## config.mk

```make
export PLATFORM = ihp-sg13g2
export DESIGN_NAME = regfile_writeback_unit
export DESIGN_NICKNAME = d
export VERILOG_FILES = /design/src/rtl/regfile_writeback_unit.sv
export SDC_FILE = /design/constraint.sdc
export NUM_CORES = 1
export LEC_CHECK = 0
export ABC_AREA = 0
export BUFFER_PORTS_ARGS = -buffer_cell sg13g2_buf_4
export CAP_MARGIN = 20
export CORE_ASPECT_RATIO = 1.2
export CORE_MARGIN = 22
export CORE_UTILIZATION = 43
export DETAILED_ROUTE_END_ITERATION = 8
export GPL_ROUTABILITY_DRIVEN = 0
export PLACE_DENSITY = 0.75
export SLEW_MARGIN = 20
export SYNTH_ARGS = -nofsm -noshare
export SYNTH_HDL_FRONTEND = slang
export SYNTH_SLANG_ARGS = --single-unit
```

## constraint.sdc

```tcl
create_clock -name clock -period 2.6 [get_ports clock]
set_input_delay 0 -clock clock [delete_from_list [all_inputs] [get_ports clock]]
set_output_delay 0 -clock clock [all_outputs]
set_load 0.03 [all_outputs]
```

## src/rtl/regfile_writeback_unit.sv

```systemverilog
// Register-file write-port master: merges pipeline write-back with queued mul/div results.
// Optional queue bypass lookup is built only when WB_BYPASS_EN is defined.
module regfile_writeback_unit #(
   parameter int unsigned QDEPTH = 2,
   parameter int unsigned DATA_W = 32,
   parameter int unsigned ADDR_W = 5
) (
   input  logic              clock,
   input  logic              reset,
   input  logic              pipe_valid,
   input  logic [ADDR_W-1:0] pipe_reg,
   input  logic [DATA_W-1:0] pipe_data,
   input  logic              md_valid,
   input  logic [ADDR_W-1:0] md_reg,
   input  logic [DATA_W-1:0] md_data,
   output logic              md_ready,
   output logic [ADDR_W-1:0] Writereg,
   output logic [DATA_W-1:0] Writedata,
   output logic              RegWrite,
   output logic [2:0]        pending_cnt,
   input  logic [ADDR_W-1:0] byp_reg,
   output logic              byp_hit,
   output logic [DATA_W-1:0] byp_data
);

   localparam int unsigned PTR_W = (QDEPTH > 1) ? $clog2(QDEPTH) : 1;

   logic [ADDR_W-1:0] r_q_reg  [QDEPTH];
   logic [DATA_W-1:0] r_q_data [QDEPTH];
   logic              r_q_vld  [QDEPTH];
   logic [PTR_W-1:0]  r_head;
   logic [PTR_W-1:0]  r_tail;
   logic [2:0]        r_cnt;

   logic              r_regwrite;
   logic [ADDR_W-1:0] r_writereg;
   logic [DATA_W-1:0] r_writedata;

   logic              w_md_ready;
   logic              w_md_acc;
   logic              w_pipe_issue;
   logic              w_q_nempty;
   logic              w_pop;
   logic              w_push;
   logic              w_md_direct;
   logic              w_issue;
   logic [ADDR_W-1:0] w_issue_reg;
   logic [DATA_W-1:0] w_issue_data;

   function automatic logic [PTR_W-1:0] f_next(input logic [PTR_W-1:0] p);
      if (p == PTR_W'(QDEPTH - 1)) begin
         return '0;
      end
      return p + 1'b1;
   endfunction

   assign w_md_ready   = !reset && (r_cnt < 3'(QDEPTH));
   assign w_md_acc     = md_valid && w_md_ready;
   assign w_pipe_issue = pipe_valid && (pipe_reg != '0);
   assign w_q_nempty   = (r_cnt != 3'd0);
   assign w_pop        = !w_pipe_issue && w_q_nempty;
   assign w_md_direct  = !w_pipe_issue && !w_q_nempty && w_md_acc && (md_reg != '0);

   // Register 0 and results shadowed by a same-cycle pipeline write are consumed and dropped.
   assign w_push = w_md_acc && !w_md_direct && (md_reg != '0)
                   && !(w_pipe_issue && (md_reg == pipe_reg));

   always_comb begin
      w_issue      = 1'b0;
      w_issue_reg  = pipe_reg;
      w_issue_data = pipe_data;
      if (w_pipe_issue) begin
         w_issue = 1'b1;
      end else if (w_q_nempty) begin
         // An invalidated head is popped silently.
         w_issue      = r_q_vld[r_head];
         w_issue_reg  = r_q_reg[r_head];
         w_issue_data = r_q_data[r_head];
      end else if (w_md_direct) begin
         w_issue      = 1'b1;
         w_issue_reg  = md_reg;
         w_issue_data = md_data;
      end
   end

   always_ff @(posedge clock) begin
      if (reset) begin
         r_regwrite  <= 1'b0;
         r_writereg  <= '0;
         r_writedata <= '0;
         r_head      <= '0;
         r_tail      <= '0;
         r_cnt       <= 3'd0;
         for (int i = 0; i < int'(QDEPTH); i++) begin
            r_q_vld[i] <= 1'b0;
         end
      end else begin
         r_regwrite <= w_issue;
         if (w_issue) begin
            r_writereg  <= w_issue_reg;
            r_writedata <= w_issue_data;
         end
         // Pipeline results are architecturally newer than anything still queued.
         if (w_pipe_issue) begin
            for (int i = 0; i < int'(QDEPTH); i++) begin
               if (r_q_reg[i] == pipe_reg) begin
                  r_q_vld[i] <= 1'b0;
               end
            end
         end
         if (w_push) begin
            r_q_reg[r_tail]  <= md_reg;
            r_q_data[r_tail] <= md_data;
            r_q_vld[r_tail]  <= 1'b1;
            r_tail           <= f_next(r_tail);
         end
         if (w_pop) begin
            r_head <= f_next(r_head);
         end
         r_cnt <= r_cnt + {2'b00, w_push} - {2'b00, w_pop};
      end
   end

`ifdef WB_BYPASS_EN
   logic              w_byp_hit;
   logic [DATA_W-1:0] w_byp_data;
   logic [PTR_W-1:0]  w_idx;

   // Walk oldest to youngest so the last match wins.
   always_comb begin
      w_byp_hit  = 1'b0;
      w_byp_data = '0;
      w_idx      = r_head;
      for (int k = 0; k < int'(QDEPTH); k++) begin
         if ((k < int'(r_cnt)) && r_q_vld[w_idx] && (r_q_reg[w_idx] == byp_reg)
             && (byp_reg != '0)) begin
            w_byp_hit  = 1'b1;
            w_byp_data = r_q_data[w_idx];
         end
         w_idx = f_next(w_idx);
      end
   end

   assign byp_hit  = w_byp_hit;
   assign byp_data = w_byp_data;
`else
   logic w_unused_byp;

   assign w_unused_byp = ^byp_reg;
   assign byp_hit      = 1'b0;
   assign byp_data     = '0;
`endif

   assign md_ready    = w_md_ready;
   assign RegWrite    = r_regwrite;
   assign Writereg    = r_writereg;
   assign Writedata   = r_writedata;
   assign pending_cnt = r_cnt;

endmodule
```

## ihp-sg13g2_excerpts/config.mk

```make
# From ihp-sg13g2/config.mk (excerpt)
# The design's config.mk overrides what is set with ?=.
export DONT_USE_CELLS += \
sg13g2_lgcp_1 \
sg13g2_sighold \
sg13g2_slgcp_1 \
sg13g2_dfrbp_2
export IO_PLACER_V ?= Metal2
export IO_PLACER_H ?= Metal3
export CORE_MARGIN ?= 17.5
export PLACE_DENSITY ?= 0.65
export MIN_ROUTING_LAYER    ?= Metal2
export MAX_ROUTING_LAYER    ?= Metal5
```

## ihp-sg13g2_excerpts/tech.lef

```lef
# From ihp-sg13g2/lef/sg13g2_tech.lef (excerpt)
LAYER Metal2
  TYPE ROUTING ;
  DIRECTION VERTICAL ;
  PITCH 0.48 ;
  WIDTH 0.20 ;
END Metal2
LAYER Metal3
  TYPE ROUTING ;
  DIRECTION HORIZONTAL ;
  PITCH 0.42 ;
  WIDTH 0.20 ;
END Metal3
LAYER Metal4
  TYPE ROUTING ;
  DIRECTION VERTICAL ;
  PITCH 0.48 ;
  WIDTH 0.20 ;
END Metal4
LAYER Metal5
  TYPE ROUTING ;
  DIRECTION HORIZONTAL ;
  PITCH 0.42 ;
  WIDTH 0.20 ;
END Metal5
# From ihp-sg13g2/lef/sg13g2_stdcell.lef (excerpt)
SITE CoreSite
  CLASS CORE ;
  SIZE 0.48 BY 3.78 ;
END CoreSite
```

## ihp-sg13g2_excerpts/setRC.tcl

```tcl
# From ihp-sg13g2/setRC.tcl (excerpt)
# kohm/um and pF/um, for estimates until the routed wires are extracted.
set_layer_rc -layer Metal2 -resistance 2.53519E-03 -capacitance 1.69121E-04
set_layer_rc -layer Metal3 -resistance 1.54329E-03 -capacitance 1.82832E-04
set_layer_rc -layer Metal4 -resistance 6.31424E-04 -capacitance 1.66454E-04
set_layer_rc -layer Metal5 -resistance 6.84051E-04 -capacitance 8.57431E-05
set_wire_rc -signal -resistance 2.07259E-03 -capacitance 1.73072E-04
set_wire_rc -clock -resistance 2.48603E-03 -capacitance 1.44812E-04
```

## ihp-sg13g2_excerpts/cells.lib

```liberty
/* Excerpt of the cell library that the flow read, with its values unchanged. Cells: for some kinds
   of gate, the type with the most total area after synthesis (run 1). It also covers part of the
   worst setup path after synthesis (run 1). Some of that path's arcs have their delay table, with
   only the index points near the path's slews and loads. Where several tables fit an arc's edges,
   the slowest sets its delay; tables that set no delay on this path are left out. The other tables
   are samples, cut to their first index points. Everything else is left out. */
/* ihp-sg13g2/lib/sg13g2_stdcell_typ_1p20V_25C.lib */
library (sg13g2_stdcell_typ_1p20V_25C) {
  delay_model : table_lookup;
  capacitive_load_unit (1,pf);
  leakage_power_unit : "1pW";
  time_unit : "1ns";
  voltage_unit : "1V";
  input_threshold_pct_fall : 50;
  input_threshold_pct_rise : 50;
  nom_temperature : 25;
  nom_voltage : 1.2;
  output_threshold_pct_fall : 50;
  output_threshold_pct_rise : 50;
  slew_lower_threshold_pct_fall : 20;
  slew_lower_threshold_pct_rise : 20;
  slew_upper_threshold_pct_fall : 80;
  slew_upper_threshold_pct_rise : 80;
  operating_conditions (sg13g2_stdcell_typ_1p20V_25C) {
    process : 1;
    temperature : 25;
    voltage : 1.2;
  }
  lu_table_template (TIMING_DELAY_7x7ds1) {
    variable_1 : input_net_transition;
    variable_2 : total_output_net_capacitance;
  }
  power_lut_template (passive_POWER_7x1ds1) {
    variable_1 : input_transition_time;
  }
  cell (sg13g2_a221oi_1) {
    area : 14.5152;
    cell_leakage_power : 157.856;
    pin (Y) {
      direction : "output";
      function : "!((A1*A2)+(B1*B2)+C1)";
    }
    pin (A1) {
      direction : "input";
      capacitance : 0.00296655;
      rise_capacitance : 0.00294125;
      fall_capacitance : 0.00299185;
    }
    pin (A2) {
      direction : "input";
      capacitance : 0.00300247;
      rise_capacitance : 0.00305076;
      fall_capacitance : 0.00295419;
    }
    pin (B1) {
      direction : "input";
      capacitance : 0.00292453;
      rise_capacitance : 0.00291621;
      fall_capacitance : 0.00293285;
    }
    pin (B2) {
      direction : "input";
      capacitance : 0.00302059;
      rise_capacitance : 0.00308525;
      fall_capacitance : 0.00295594;
    }
    pin (C1) {
      direction : "input";
      capacitance : 0.0028559;
      rise_capacitance : 0.00293337;
      fall_capacitance : 0.00277843;
    }
  }
  cell (sg13g2_and4_1) {
    area : 14.5152;
    pin (X) {
      direction : "output";
      function : "(A*B*C*D)";
      timing () {
        related_pin : "D";
        timing_sense : positive_unate;
        timing_type : combinational;
        cell_rise (TIMING_DELAY_7x7ds1) {
          index_1 ("0.0186, 0.0966");
          index_2 ("0.001, 0.0234");
          values ( \
            "0.139669, 0.222515", \
            "0.167619, 0.250848" \
          );
        }
      }
    }
    pin (A) {
      direction : "input";
      capacitance : 0.00236977;
      rise_capacitance : 0.0023564;
      fall_capacitance : 0.00238314;
    }
    pin (B) {
      direction : "input";
      capacitance : 0.00249579;
      rise_capacitance : 0.00253026;
      fall_capacitance : 0.00246131;
    }
    pin (C) {
      direction : "input";
      capacitance : 0.00249119;
      rise_capacitance : 0.00253497;
      fall_capacitance : 0.00244741;
    }
    pin (D) {
      direction : "input";
      capacitance : 0.00249915;
      rise_capacitance : 0.00255237;
      fall_capacitance : 0.00244592;
    }
  }
  cell (sg13g2_buf_1) {
    area : 7.2576;
    cell_leakage_power : 110.317;
    pin (X) {
      direction : "output";
      function : "A";
    }
    pin (A) {
      direction : "input";
      capacitance : 0.00226339;
      rise_capacitance : 0.00229273;
      fall_capacitance : 0.00223405;
    }
  }
  cell (sg13g2_buf_4) {
    area : 14.5152;
    pin (X) {
      direction : "output";
      function : "A";
      timing () {
        related_pin : "A";
        timing_sense : positive_unate;
        timing_type : combinational;
        cell_rise (TIMING_DELAY_7x7ds1) {
          index_1 ("0.0186, 0.0966");
          index_2 ("0.001, 0.0936");
          values ( \
            "0.0708627, 0.146472", \
            "0.112562, 0.189354" \
          );
        }
      }
    }
    pin (A) {
      direction : "input";
      capacitance : 0.00370215;
      rise_capacitance : 0.0038592;
      fall_capacitance : 0.00354511;
    }
  }
  cell (sg13g2_dfrbpq_1) {
    area : 48.9888;
    cell_leakage_power : 510.516;
    pin (Q) {
      direction : "output";
      function : "IQ";
      timing () {
        related_pin : "CLK";
        timing_sense : non_unate;
        timing_type : rising_edge;
        cell_fall (TIMING_DELAY_7x7ds1) {
          index_1 ("0.0186, 0.0966");
          index_2 ("0.039, 0.0648");
          values ( \
            "0.243731, 0.300859", \
            "0.281603, 0.338701" \
          );
        }
      }
    }
    pin (CLK) {
      direction : "input";
      capacitance : 0.00276968;
      rise_capacitance : 0.00296935;
      fall_capacitance : 0.00253673;
      internal_power () {
        rise_power (passive_POWER_7x1ds1) {
          index_1 ("0.0186, 0.0966");
          values ( \
            "0.0110468, 0.0106605" \
          );
        }
      }
    }
    pin (D) {
      direction : "input";
      capacitance : 0.00141962;
      rise_capacitance : 0.00140953;
      fall_capacitance : 0.00142972;
    }
    pin (RESET_B) {
      direction : "input";
      capacitance : 0.00508666;
      rise_capacitance : 0.00509659;
      fall_capacitance : 0.00507838;
    }
    ff (IQ,IQN) {
      clear : "RESET_B'";
      clocked_on : "CLK";
      next_state : "D";
    }
  }
  cell (sg13g2_mux2_1) {
    area : 18.144;
    cell_leakage_power : 246.339;
    pin (X) {
      direction : "output";
      function : "(!S*A0)+(S*A1)";
      timing () {
        related_pin : "S";
        timing_sense : negative_unate;
        timing_type : combinational;
        when : "(A0 * !A1)";
        cell_fall (TIMING_DELAY_7x7ds1) {
          index_1 ("0.0186, 0.0966");
          index_2 ("0.001, 0.0234");
          values ( \
            "0.138607, 0.204684", \
            "0.171992, 0.237997" \
          );
        }
      }
    }
    pin (A0) {
      direction : "input";
      capacitance : 0.00278055;
      rise_capacitance : 0.00282301;
      fall_capacitance : 0.00273808;
    }
    pin (A1) {
      direction : "input";
      capacitance : 0.00288461;
      rise_capacitance : 0.0029269;
      fall_capacitance : 0.00284232;
    }
    pin (S) {
      direction : "input";
      capacitance : 0.00505031;
      rise_capacitance : 0.00509659;
      fall_capacitance : 0.00500403;
    }
  }
  cell (sg13g2_nand2b_1) {
    area : 9.072;
    cell_leakage_power : 128.618;
    pin (Y) {
      direction : "output";
      function : "!(!A_N*B)";
    }
    pin (A_N) {
      direction : "input";
      capacitance : 0.00224218;
      rise_capacitance : 0.0022721;
      fall_capacitance : 0.00221226;
    }
    pin (B) {
      direction : "input";
      capacitance : 0.00302537;
      rise_capacitance : 0.00314371;
      fall_capacitance : 0.00290704;
    }
  }
  cell (sg13g2_nor2_2) {
    area : 10.8864;
    pin (Y) {
      direction : "output";
      function : "!(A+B)";
      timing () {
        related_pin : "A";
        timing_sense : negative_unate;
        timing_type : combinational;
        cell_rise (TIMING_DELAY_7x7ds1) {
          index_1 ("0.0186, 0.0966, 0.174");
          index_2 ("0.001, 0.0234");
          values ( \
            "0.0393946, 0.106203", \
            "0.0627281, 0.136898", \
            "0.0745904, 0.16073" \
          );
        }
      }
    }
    pin (A) {
      direction : "input";
      capacitance : 0.00580332;
      rise_capacitance : 0.0057576;
      fall_capacitance : 0.00584904;
    }
    pin (B) {
      direction : "input";
      capacitance : 0.00560432;
      rise_capacitance : 0.00575112;
      fall_capacitance : 0.00545751;
    }
  }
}
```

== After elaboration in Yosys (flattened, before gate mapping) ==
Memory sizes are Yosys's and may differ from the RTL's. A register that Yosys moved wholly into a read port is not among the register bits.
Index checks and enable logic that the tools add are counted.
Storage, ports and cells
  bits of input ports: 83
  logic and storage cells: 78
  bits in registers: 43
  memories: 3
  memory bits (writable): 76
Operators by class
  mux-type cells: 40
  bitwise gates (word level): 2
  equal/unequal tests: 3
  add/sub/neg operators: 4
  magnitude comparators: 1
  reductions and logical operators: 19
Memories
  r_q_data: words 2, width 32, read ports 1, clocked after Yosys merged registers in 1, write ports 1, RTL line 29  | logic [DATA_W-1:0] r_q_data [QDEPTH];
  r_q_reg: words 2, width 5, read ports 3, clocked after Yosys merged registers in 1, write ports 1, RTL line 28  | logic [ADDR_W-1:0] r_q_reg [QDEPTH];
  r_q_vld: words 2, width 1, read ports 1, clocked after Yosys merged registers in 1, write ports 3, RTL line 30  | logic r_q_vld [QDEPTH];
Operators with widths (count)
  32-bit two-way mux: 3
  1-bit two-way mux: 34
  5-bit == test: 3
  5-bit two-way mux: 3
  1-bit logical AND: 11
  5-bit nonzero test: 2
  1-bit logical NOT: 5
  3-bit by 1-bit adder with 3-bit output: 1
  3-bit by 2-bit less-than comparator with 1-bit output (second input constant): 1
  3-bit nonzero test: 1
  3-bit by 1-bit subtractor with 3-bit output: 1
  1-bit adder (second input constant): 2
  1-bit OR: 2

== Logic depth before layout (Yosys ltp) ==
Gate-level depths: netlist (run 1).
  depth in word-level cells: 13
  depth in mapped cells: 9
  gate-level depth less buffers: 5

== Least setup slack after synthesis (run 1) ==
No wires, ideal clock.
  path type: flip-flop to flip-flop
  start: reg r_cnt[1], in the netlist pending_cnt[1]
  end: mem r_q_data[1][12]
  setup time: 122 ps
  stages on the path, launching flop included: 10
  arrival: 1246 ps
  period minus slack after synthesis: 1368 ps
  path slack: 1232 ps
  path through: dfrbpq_1 or2_1 buf_2 nor2_2 and2_1 and4_1 buf_4 buf_16 buf_16 mux2_1
Between the ends
  cells in the longest elaborated chain, start to end: 12
  elaborated cells on any way between the ends: 15
  classes of those cells: 1 x order compare; 3 x mux; 11 x reduce/logical
RTL lines
  start: declaration: RTL line 33  | logic [2:0] r_cnt;
  start signal: assignment: RTL line 120  | r_cnt <= r_cnt + {2'b00, w_push} - {2'b00, w_pop};
  3-bit by 2-bit less-than comparator with 1-bit output / 3-bit nonzero test (equally long branches): RTL line 57, 60
  1-bit logical AND / 1-bit logical NOT (equally long branches): RTL line 57, 62
  1-bit logical AND (on tied branches): RTL line 58, 62
  1-bit logical AND (2 in a row): RTL line 62  | assign w_md_direct = !w_pipe_issue && !w_q_nempty && w_md_acc && (md_reg != '0);
  1-bit logical NOT: RTL line 65  | assign w_push = w_md_acc && !w_md_direct && (md_reg != '0)
  1-bit logical AND * (2 in a row): RTL line 65
  1-bit logical AND *: RTL line 66  | && !(w_pipe_issue && (md_reg == pipe_reg));
  1-bit two-way mux *: RTL line 111  | if (w_push) begin
  1-bit two-way mux *: RTL line 87  | if (reset) begin
  1-bit two-way mux (implied by the code) *: RTL line 113  | r_q_data[r_tail] <= md_data;
  end: declaration: RTL line 29
Mark *: on every way between the ends. The rest lies on a longest branch, timed or not.

== Final worst setup path (run 1) ==
  start: reg r_cnt[0], in the netlist pending_cnt[0]
  end: reg r_writedata[1], in the netlist Writedata[1]
Between the ends
  cells in the longest elaborated chain, start to end: 8
  elaborated cells on any way between the ends: 14
  classes of those cells: 1 x order compare; 6 x mux; 7 x reduce/logical
RTL lines
  3-bit by 2-bit less-than comparator with 1-bit output / 3-bit nonzero test (equally long branches): RTL line 57, 60
  1-bit logical AND / 1-bit logical NOT (equally long branches): RTL line 57, 62
  1-bit logical AND (on tied branches): RTL line 58, 62
  1-bit logical AND (2 in a row): RTL line 62
  32-bit two-way mux / 1-bit two-way mux (equally long branches): RTL line 79  | end else if (w_md_direct) begin
  32-bit two-way mux / 1-bit two-way mux (equally long branches): RTL line 74  | end else if (w_q_nempty) begin
  32-bit two-way mux / 1-bit two-way mux (equally long branches): RTL line 72  | if (w_pipe_issue) begin
  end signal: assignment: RTL line 101  | r_writedata <= w_issue_data;
  end: declaration: RTL line 37  | logic [DATA_W-1:0] r_writedata;
Parallel ways exist; a longest one is shown, timed or not.
A chain may end at the register's enable or synchronous reset.

== Use of the excerpt's cells after synthesis (run 1) ==
Instances and area
  dfrbpq_1: count 120, total area 5878.7 um^2
  mux2_1: count 80, total area 1451.5 um^2
  a221oi_1: count 41, total area 595.1 um^2
  nand2b_1: count 43, total area 390.1 um^2
  buf_1: count 53, total area 384.7 um^2
  buf_4: count 8, total area 116.1 um^2
  and4_1: count 2, total area 29.0 um^2
  nor2_2: count 1, total area 10.9 um^2
  types not in the excerpt (26): count 272, total area 2821.4 um^2
  all cells: count 620, total area 11677.4 um^2

== Worst setup path after synthesis (run 1), arc by arc ==
No wires, ideal clock.
Launch
  path type: flip-flop to flip-flop
  clock arrival at the launching flip-flop: 0.0000 ns
Arc by arc
  dfrbpq_1: timing arc CLK->Q, edge in and out rise->fall, input slew 0.0000 ns, load 0.0498 pF, cell delay 0.2587 ns
  or2_1: timing arc A->X, edge in and out fall->fall, input slew 0.1574 ns, load 0.0026 pF, cell delay 0.1429 ns
  buf_2: timing arc A->X, edge in and out fall->fall, input slew 0.0302 ns, load 0.0175 pF, cell delay 0.0887 ns
  nor2_2: timing arc A->Y, edge in and out fall->rise, input slew 0.0399 ns, load 0.0108 pF, cell delay 0.0759 ns
  and2_1: timing arc B->X, edge in and out rise->rise, input slew 0.0734 ns, load 0.0082 pF, cell delay 0.1150 ns
  and4_1: timing arc D->X, edge in and out rise->rise, input slew 0.0487 ns, load 0.0039 pF, cell delay 0.1610 ns
  buf_4: timing arc A->X, edge in and out rise->rise, input slew 0.0424 ns, load 0.0260 pF, cell delay 0.1042 ns
  buf_16: timing arc A->X, edge in and out rise->rise, input slew 0.0437 ns, load 0.0754 pF, cell delay 0.0829 ns
  buf_16: timing arc A->X, edge in and out rise->rise, input slew 0.0336 ns, load 0.0510 pF, cell delay 0.0731 ns
  mux2_1: timing arc S->X, edge in and out rise->fall, input slew 0.0272 ns, load 0.0014 pF, cell delay 0.1436 ns
End of the path
  arrival: 1.2460 ns
  required time: 2.4784 ns
  path slack: 1.2323 ns

==> flow_summary.yaml, run 1 <==
timing:
  setup_viol: 0
  worst_slack_ns: 0.5789
  finalCritPeriodShare_pct: 77.74
  final_max_slew_viol_count: 0
  rsz0062_at_grt: "false"
  drv_fanout: 1
  final.setup.tns_ns: 0
  slew_headroom_pct: 80.53
  fmax_ghz: 0.4948
  finalHoldViolations: 0
  min_period_ns: 2.021
  worstMarginPinSlew_ns: 0.4882
  fin_skew_ns: 0.01275
layout:
  num-fill-cells: 1266
  finish.utilization_pct: 63.00
  final_cell_mix: "buf_4, dfrbpq_1, tiehi, dlygate4sd3_1, mux2_1"
  antenna-diode-count: 0
  syn_to_final_growth_pct: 44.00
  layout.nets: 1075
  multiInputGateArea_um2: 4601
  layout_commonest_cell: "buf_4"
  regArea_um2: 5879
  layout-drive-gt1-share_pct: 17.84
  fin_area_um2: 16820
  largest_reg_flops: 64
critical_path:
  cp_num_cells: 8
  path_buf_inv: 3
  timing.critical_path.arrival_ns: 2.28
  crit_top_cell: "a21oi_1"
  endpoint_kind: "flop"
  crit_chain: "nor3_2, a21oi_1, a21oi_1, buf_4, buf_1, nand2b_1, a21o_1, dlygate4sd3_1"
  r2r_setup_slack_ns: 0.58
  slowest_delay_ns: 0.38
  cp.required_ns: 2.85
  cp_slowest_cell: "dlygate4sd3_1"
  rr_worst_depth: 8
  timing.rr.start: "pending_cnt[0]$_SDFF_PP0_"
  cp_max_fo: 8
  r2r_end: "Writedata[1]$_SDFFE_PP0P_"
  endpoint: "Writedata[1]$_SDFFE_PP0P_"
  path_delay_family: "buffers and inverters"
  crit_path_start_kind: "flop"
  critPathLaunch: "pending_cnt[0]$_SDFF_PP0_"
  critical_path_class: "flop to flop"
grt:
  grt_pass1_wl_mm: 38.57
  grt_pass1_vias: 5569
  grtUsagemetal4_pct: 0.1930
  use_metal2_pct: 20.18
  grt_max_degree: 17
  grt_util_metal3_pct: 11.78
  grtUsageTotal_pct: 7.783
  grt_overflow_total: 0
  top_usage_layer: "Metal2"
  grt_antenna_before_repair: 0
clock_network:
  clk_latency_ns: 0.37
  clk_path_buf_depth: 3
  cts-root-buf: "buf_8"
  cts_setup_buffers: 0
  cts.sinks: 120
  numCtsBuffers: 49
  path_clk_slew_ns: 0.02
  post_cts_resized: 0
  cts_max_level: 5
  cts_tree: "done"
synth:
  synth-seq-cells: 120
  synth_seq_area_share_pct: 50.34
  synth_comb_area_leader: "simple AND/OR/NAND/NOR gates"
  synth_xor_xnor_area_share_pct: 1.989
  synth.distinct_cells: 34
  ys.warnings.count: 1
  synth_compound_area_share_pct: 12.32
  synth_area_um2: 11680
  avgSynthCellArea_um2: 18.83
  synth_area_leaders: "dfrbpq_1, mux2_1, a221oi_1"
  synthMuxAreaShare_pct: 12.43
  synth_top_area_cell: "dfrbpq_1"
  syn_inst: 620
  synth-simple-area-share_pct: 12.66
  synth_top_area_share_pct: 50.34
placed_design:
  post-place-ws_ns: 0.8270
  place_hpwl_mm: 18.04
  place_area_um2: 13930
  io_buffer_count: 119
route:
  firstDrtPassIters: 5
  dr_wl_metal4_um: 514
  first_iter_violations: 206
  drt_wl_total_mm: 24.79
  drc_errors: 0
  drt-metal2-wl_mm: 13.90
  ant_nets: 0
  routed_via_density: 5.122
  vias: 5112
  route.detailed.wl_per_inst_um: 24.84
  wl_metal3_mm: 10.37
run_status:
  status: "complete, but fails checks"
  failed_checks: "fanout limit"
worst_hold_path:
  hold_depth: 4
  hold_class: "input port to flop"
die:
  fp.dieW_um: 194.4
  num_rows: 47
  die_area_um2: 43650
  coreArea_um2: 26690
  start_util_pct: 43.75
  n_tap_cell: 0
  die_y_um: 224.5
  io_pins: 158
power_and_ir_drop:
  vdd_ir_drop_max_mv: 8.000
  p_total_mw: 7.127
  power_density_nw_per_um2: 423.8
  cellLeakagePower_nw: 775.0
run:
  maxCapViolCount: 0
-- layout make-up --
type                            count  area share [%]
Clock buffer                       49           8.945
Timing Repair Buffer              252           20.54
Multi-Input combinational cell    375           27.36
Tie cell                          153           6.603
Clock inverter                      8          0.2590
Sequential cell                   120           34.96
Inverter                           41           1.327
-- synth_stat cells, drive strengths merged --
cell / count
buf: 82
a221oi: 41
tielo: 1
or2: 2
nand4: 3
nor3: 10
xnor2: 6
mux2: 80
nand3: 1
a21oi: 40
a21o: 33
and3: 3
xor2: 10
or3: 1
a22oi: 1
nor2: 12
inv: 41
and2: 34
nand3b: 2
nor2b: 35
o21ai: 5
dfrbpq: 120
nand2b: 43
tiehi: 1
nor4: 1
nand2: 10
and4: 2
-- per-stage QoR --
stage	cells	hold WS, ns
finish	998	0.01221
global route	998	0.02798
detailed placement	859	0.1633
CTS	998	0.0007234
floorplan	771	0.1291
global placement	859	0.1606
-- routing by layer --
layer,part of all wire (%),up-vias
Metal1,-,2783
Metal2,56,2239
Metal3,42,90
Metal4,2.1,0
Metal5,0,-
-- power by group --
| group | internal, mW | total [mW] | switching (mW) |
|---|---|---|---|
| logic | 0.656 | 1.11 | 0.457 |
| clock network | 1.83 | 2.56 | 0.731 |
| registers | 3.26 | 3.45 | 0.196 |
| total | 5.74 | 7.13 | 1.38 |
-- worst min-delay path, cell delays in order --
cell and delay, ns:
buf_4 0.08, xor2_1 0.09, nor3_1 0.05, o21ai_1 0.09
-- worst min path at each step --
stage,slack (ns),from,to
6_report,0.01,pipe_reg[0],r_q_vld[0]$_DFF_P_
4_1_cts,0.0007,pipe_reg[0],r_q_vld[0]$_DFF_P_
2_1_floorplan,0.13,md_data[22],r_q_data[1][22]$_DFFE_PP_
5_1_grt,0.03,pipe_reg[0],r_q_vld[0]$_DFF_P_
3_5_place_dp,0.16,reset,r_head$_SDFFE_PP0P_
3_3_place_gp,0.16,reset,r_head$_SDFFE_PP0P_
-- kinds of logic (layout without fill, tap and decap cells) --
logic type | after synthesis | count (layout)
AOI/OAI and AO/OA | 120 | 120
xor gates and xnor gates | 16 | 16
buffers and inverters | 123 | 350
DFF | 120 | 120
muxes | 80 | 80
other | 2 | 153
and+or+nand+nor | 159 | 159
-- timing repair --
item | 4_1_cts | 5_1_grt
hold buffers | 82 | 0
hold endpoints to repair | 115 | 0
endpoints found under the setup margin | 0 | 0
(Power assumes the default switching activity.)
==> run 2, diff against run 1 <==
ABC_AREA = 1   (was 0)
clock period = 2 ns   (was 2.6 ns; I/O delays follow)
==> flow_summary.yaml, run 2 <==
die:
  coreArea_um2: 27960
  die_area_um2: 45430
  fp.dieW_um: 198.3
  io_pins: 158
  n_tap_cell: 0
  num_rows: 48
  start_util_pct: 43.93
  die_y_um: 229.1
grt:
  grt_pass1_vias: 6355
  grtUsageTotal_pct: 7.884
  grt_overflow_total: 0
  grt_max_degree: 17
  grt_pass1_wl_mm: 40.70
  grt_antenna_before_repair: 0
placed_design:
  place_hpwl_mm: 19.97
  io_buffer_count: 119
  post-place-ws_ns: 0.4388
synth:
  synth_top_area_share_pct: 47.87
  synth_area_um2: 12280
  synth_seq_area_share_pct: 47.87
  synth.distinct_cells: 29
  synth_flop_cell: "dfrbpq_1"
  syn_inst: 845
  synth_top_area_cell: "dfrbpq_1"
  ys.warnings.count: 1
  synth_area_leaders: "dfrbpq_1, o21ai_1, nand2_1"
  synthTopCellsByCount: "o21ai_1, nand2_1, dfrbpq_1"
  synth-seq-cells: 120
  yosysMostFrequentCell: "o21ai_1"
  avgSynthCellArea_um2: 14.53
critical_path:
  endpoint_kind: "flop"
  slowest_delay_ns: 0.22
  timing.rr.start: "pending_cnt[2]$_SDFF_PP0_"
  path_delay_family: "simple AND/OR/NAND/NOR gates"
  rr_worst_depth: 12
  r2r_end: "Writedata[3]$_SDFFE_PP0P_"
  r2r_setup_slack_ns: 0.42
  timing.critical_path.arrival_ns: 1.83
  cp_max_fo: 8
  cp_num_cells: 12
  cp.required_ns: 2.25
  critPathLaunch: "pending_cnt[2]$_SDFF_PP0_"
  cp_slowest_cell: "buf_1"
  crit_path_start_kind: "flop"
  endpoint: "Writedata[3]$_SDFFE_PP0P_"
  critical_path_class: "flop to flop"
  crit_chain: "inv_1, nand2_2, nor2_1, inv_2, nor2_2, nand2_2, nand2_2, buf_2, buf_1, o21ai_1, nor2_1, nor2_1"
  path_buf_inv: 4
route:
  routed_via_density: 4.953
  firstDrtPassIters: 4
  vias: 6166
  drt_wl_total_mm: 26.21
  route.detailed.wl_per_inst_um: 21.05
  drc_errors: 0
  first_iter_violations: 238
  ant_nets: 0
timing:
  rsz0062_at_grt: "false"
  setup_viol: 0
  final_max_slew_viol_count: 0
  worstMarginPinSlew_ns: 0.3318
  whs_ns: 0.04682
  fmax_ghz: 0.6312
  final.setup.tns_ns: 0
  finalHoldViolations: 0
  worst_slack_ns: 0.4156
  slew_headroom_pct: 86.77
  fin_skew_ns: 0.009136
  finalCritPeriodShare_pct: 79.22
  drv_fanout: 1
  min_period_ns: 1.584
power_and_ir_drop:
  vdd_ir_drop_max_mv: 6.161
  power_density_nw_per_um2: 534.9
  p_total_mw: 9.347
  cellLeakagePower_nw: 796.7
clock_network:
  clk_path_buf_depth: 3
  cts-root-buf: "buf_8"
  cts_max_level: 5
  cts_tree: "done"
  numCtsBuffers: 49
  cts.sinks: 120
  clk_latency_ns: 0.37
  path_clk_slew_ns: 0.02
run_status:
  failed_checks: "fanout limit"
  status: "complete, but fails checks"
layout:
  final_cell_mix: "o21ai_1, nand2_1, dfrbpq_1, tiehi, buf_4"
  finish.utilization_pct: 62.51
  layout.nets: 1322
  layout_commonest_cell: "o21ai_1"
  largest_reg_flops: 64
  layout-drive-gt1-share_pct: 19.04
  syn_to_final_growth_pct: 42.30
  antenna-diode-count: 0
run:
  maxCapViolCount: 0
worst_hold_path:
  hold_class: "input port to flop"
-- run 2: area by class of cell --
cell class / instances / area (um^2)
tie: 153 / 1110
inverter: 94 / 518.9
sequential: 120 / 5879
multi-input combinational: 540 / 4781
clock buffer: 49 / 1504
fill: 1435 / 10480
clock inverter: 8 / 43.55
timing repair buffer: 281 / 3638
-- run 2: routing by layer --
| metal | global-route usage, % | part of all wire [%] | routed length, um |
|---|---|---|---|
| Metal4 | 0.05942 | 2.3 | 609 |
| Metal5 | 0 | 0.015 | 4 |
| Metal2 | 20.84 | 57 | 15000 |
| Metal3 | 11.73 | 40 | 10590 |
-- run 2: worst min-delay path, delay by kind of cell --
| family | cells | cell delay [ns] |
|---|---|---|
| AO/OA/AOI/OAI | 1 | 0.05 |
| buffers and inverters | 2 | 0.11 |
| AND/OR/NAND/NOR | 4 | 0.22 |
-- run 2: power by group --
part	internal [mW]	total [mW]	switching [mW]
clock	2.38	3.31	0.930
combinational	0.706	1.61	0.904
sequential	4.22	4.43	0.210
-- run 2: cells by family (layout without fill, tap and decap cells) --
group	Yosys count	after routing	share of synthesized area (%)
and+or+nand+nor	341	341	23.42
AOI/OAI and AO/OA	183	183	13.59
buffers and inverters	183	432	13.08
DFF	120	120	47.87
xor gates and xnor gates	15	15	1.773
other	2	153	0.1182
muxes	1	1	0.1478
-- run 2: stage by stage --
stage / instances / area, um^2
floorplan: 996 / 13380
CTS: 1245 / 17470
global route: 1245 / 17470
global placement: 1112 / 14690
detailed placement: 1112 / 14690
finish: 1245 / 17470
-- run 2: worst min path at each step --
stage	startpoint	end	slack [ns]	depth (start not counted)
final	md_valid	r_tail$_SDFFE_PP0P_	0.05	7
after global routing	md_valid	Writereg[0]$_SDFFE_PP0P_	0.04	6
after CTS	md_valid	r_tail$_SDFFE_PP0P_	0.03	7
after detailed placement	reset	pending_cnt[2]$_SDFF_PP0_	0.16	2
after global placement	reset	pending_cnt[2]$_SDFF_PP0_	0.16	2
after floorplan	md_data[0]	r_q_data[0][0]$_DFFE_PP_	0.1	2
-- run 2: timing repair --
item | CTS | global route
hold buffers | 76 | 0
setup buffers | 0 | 0
gates resized for setup | 0 | 0
hold endpoints to repair | 113 | 0
setup endpoints to repair | 0 | 0
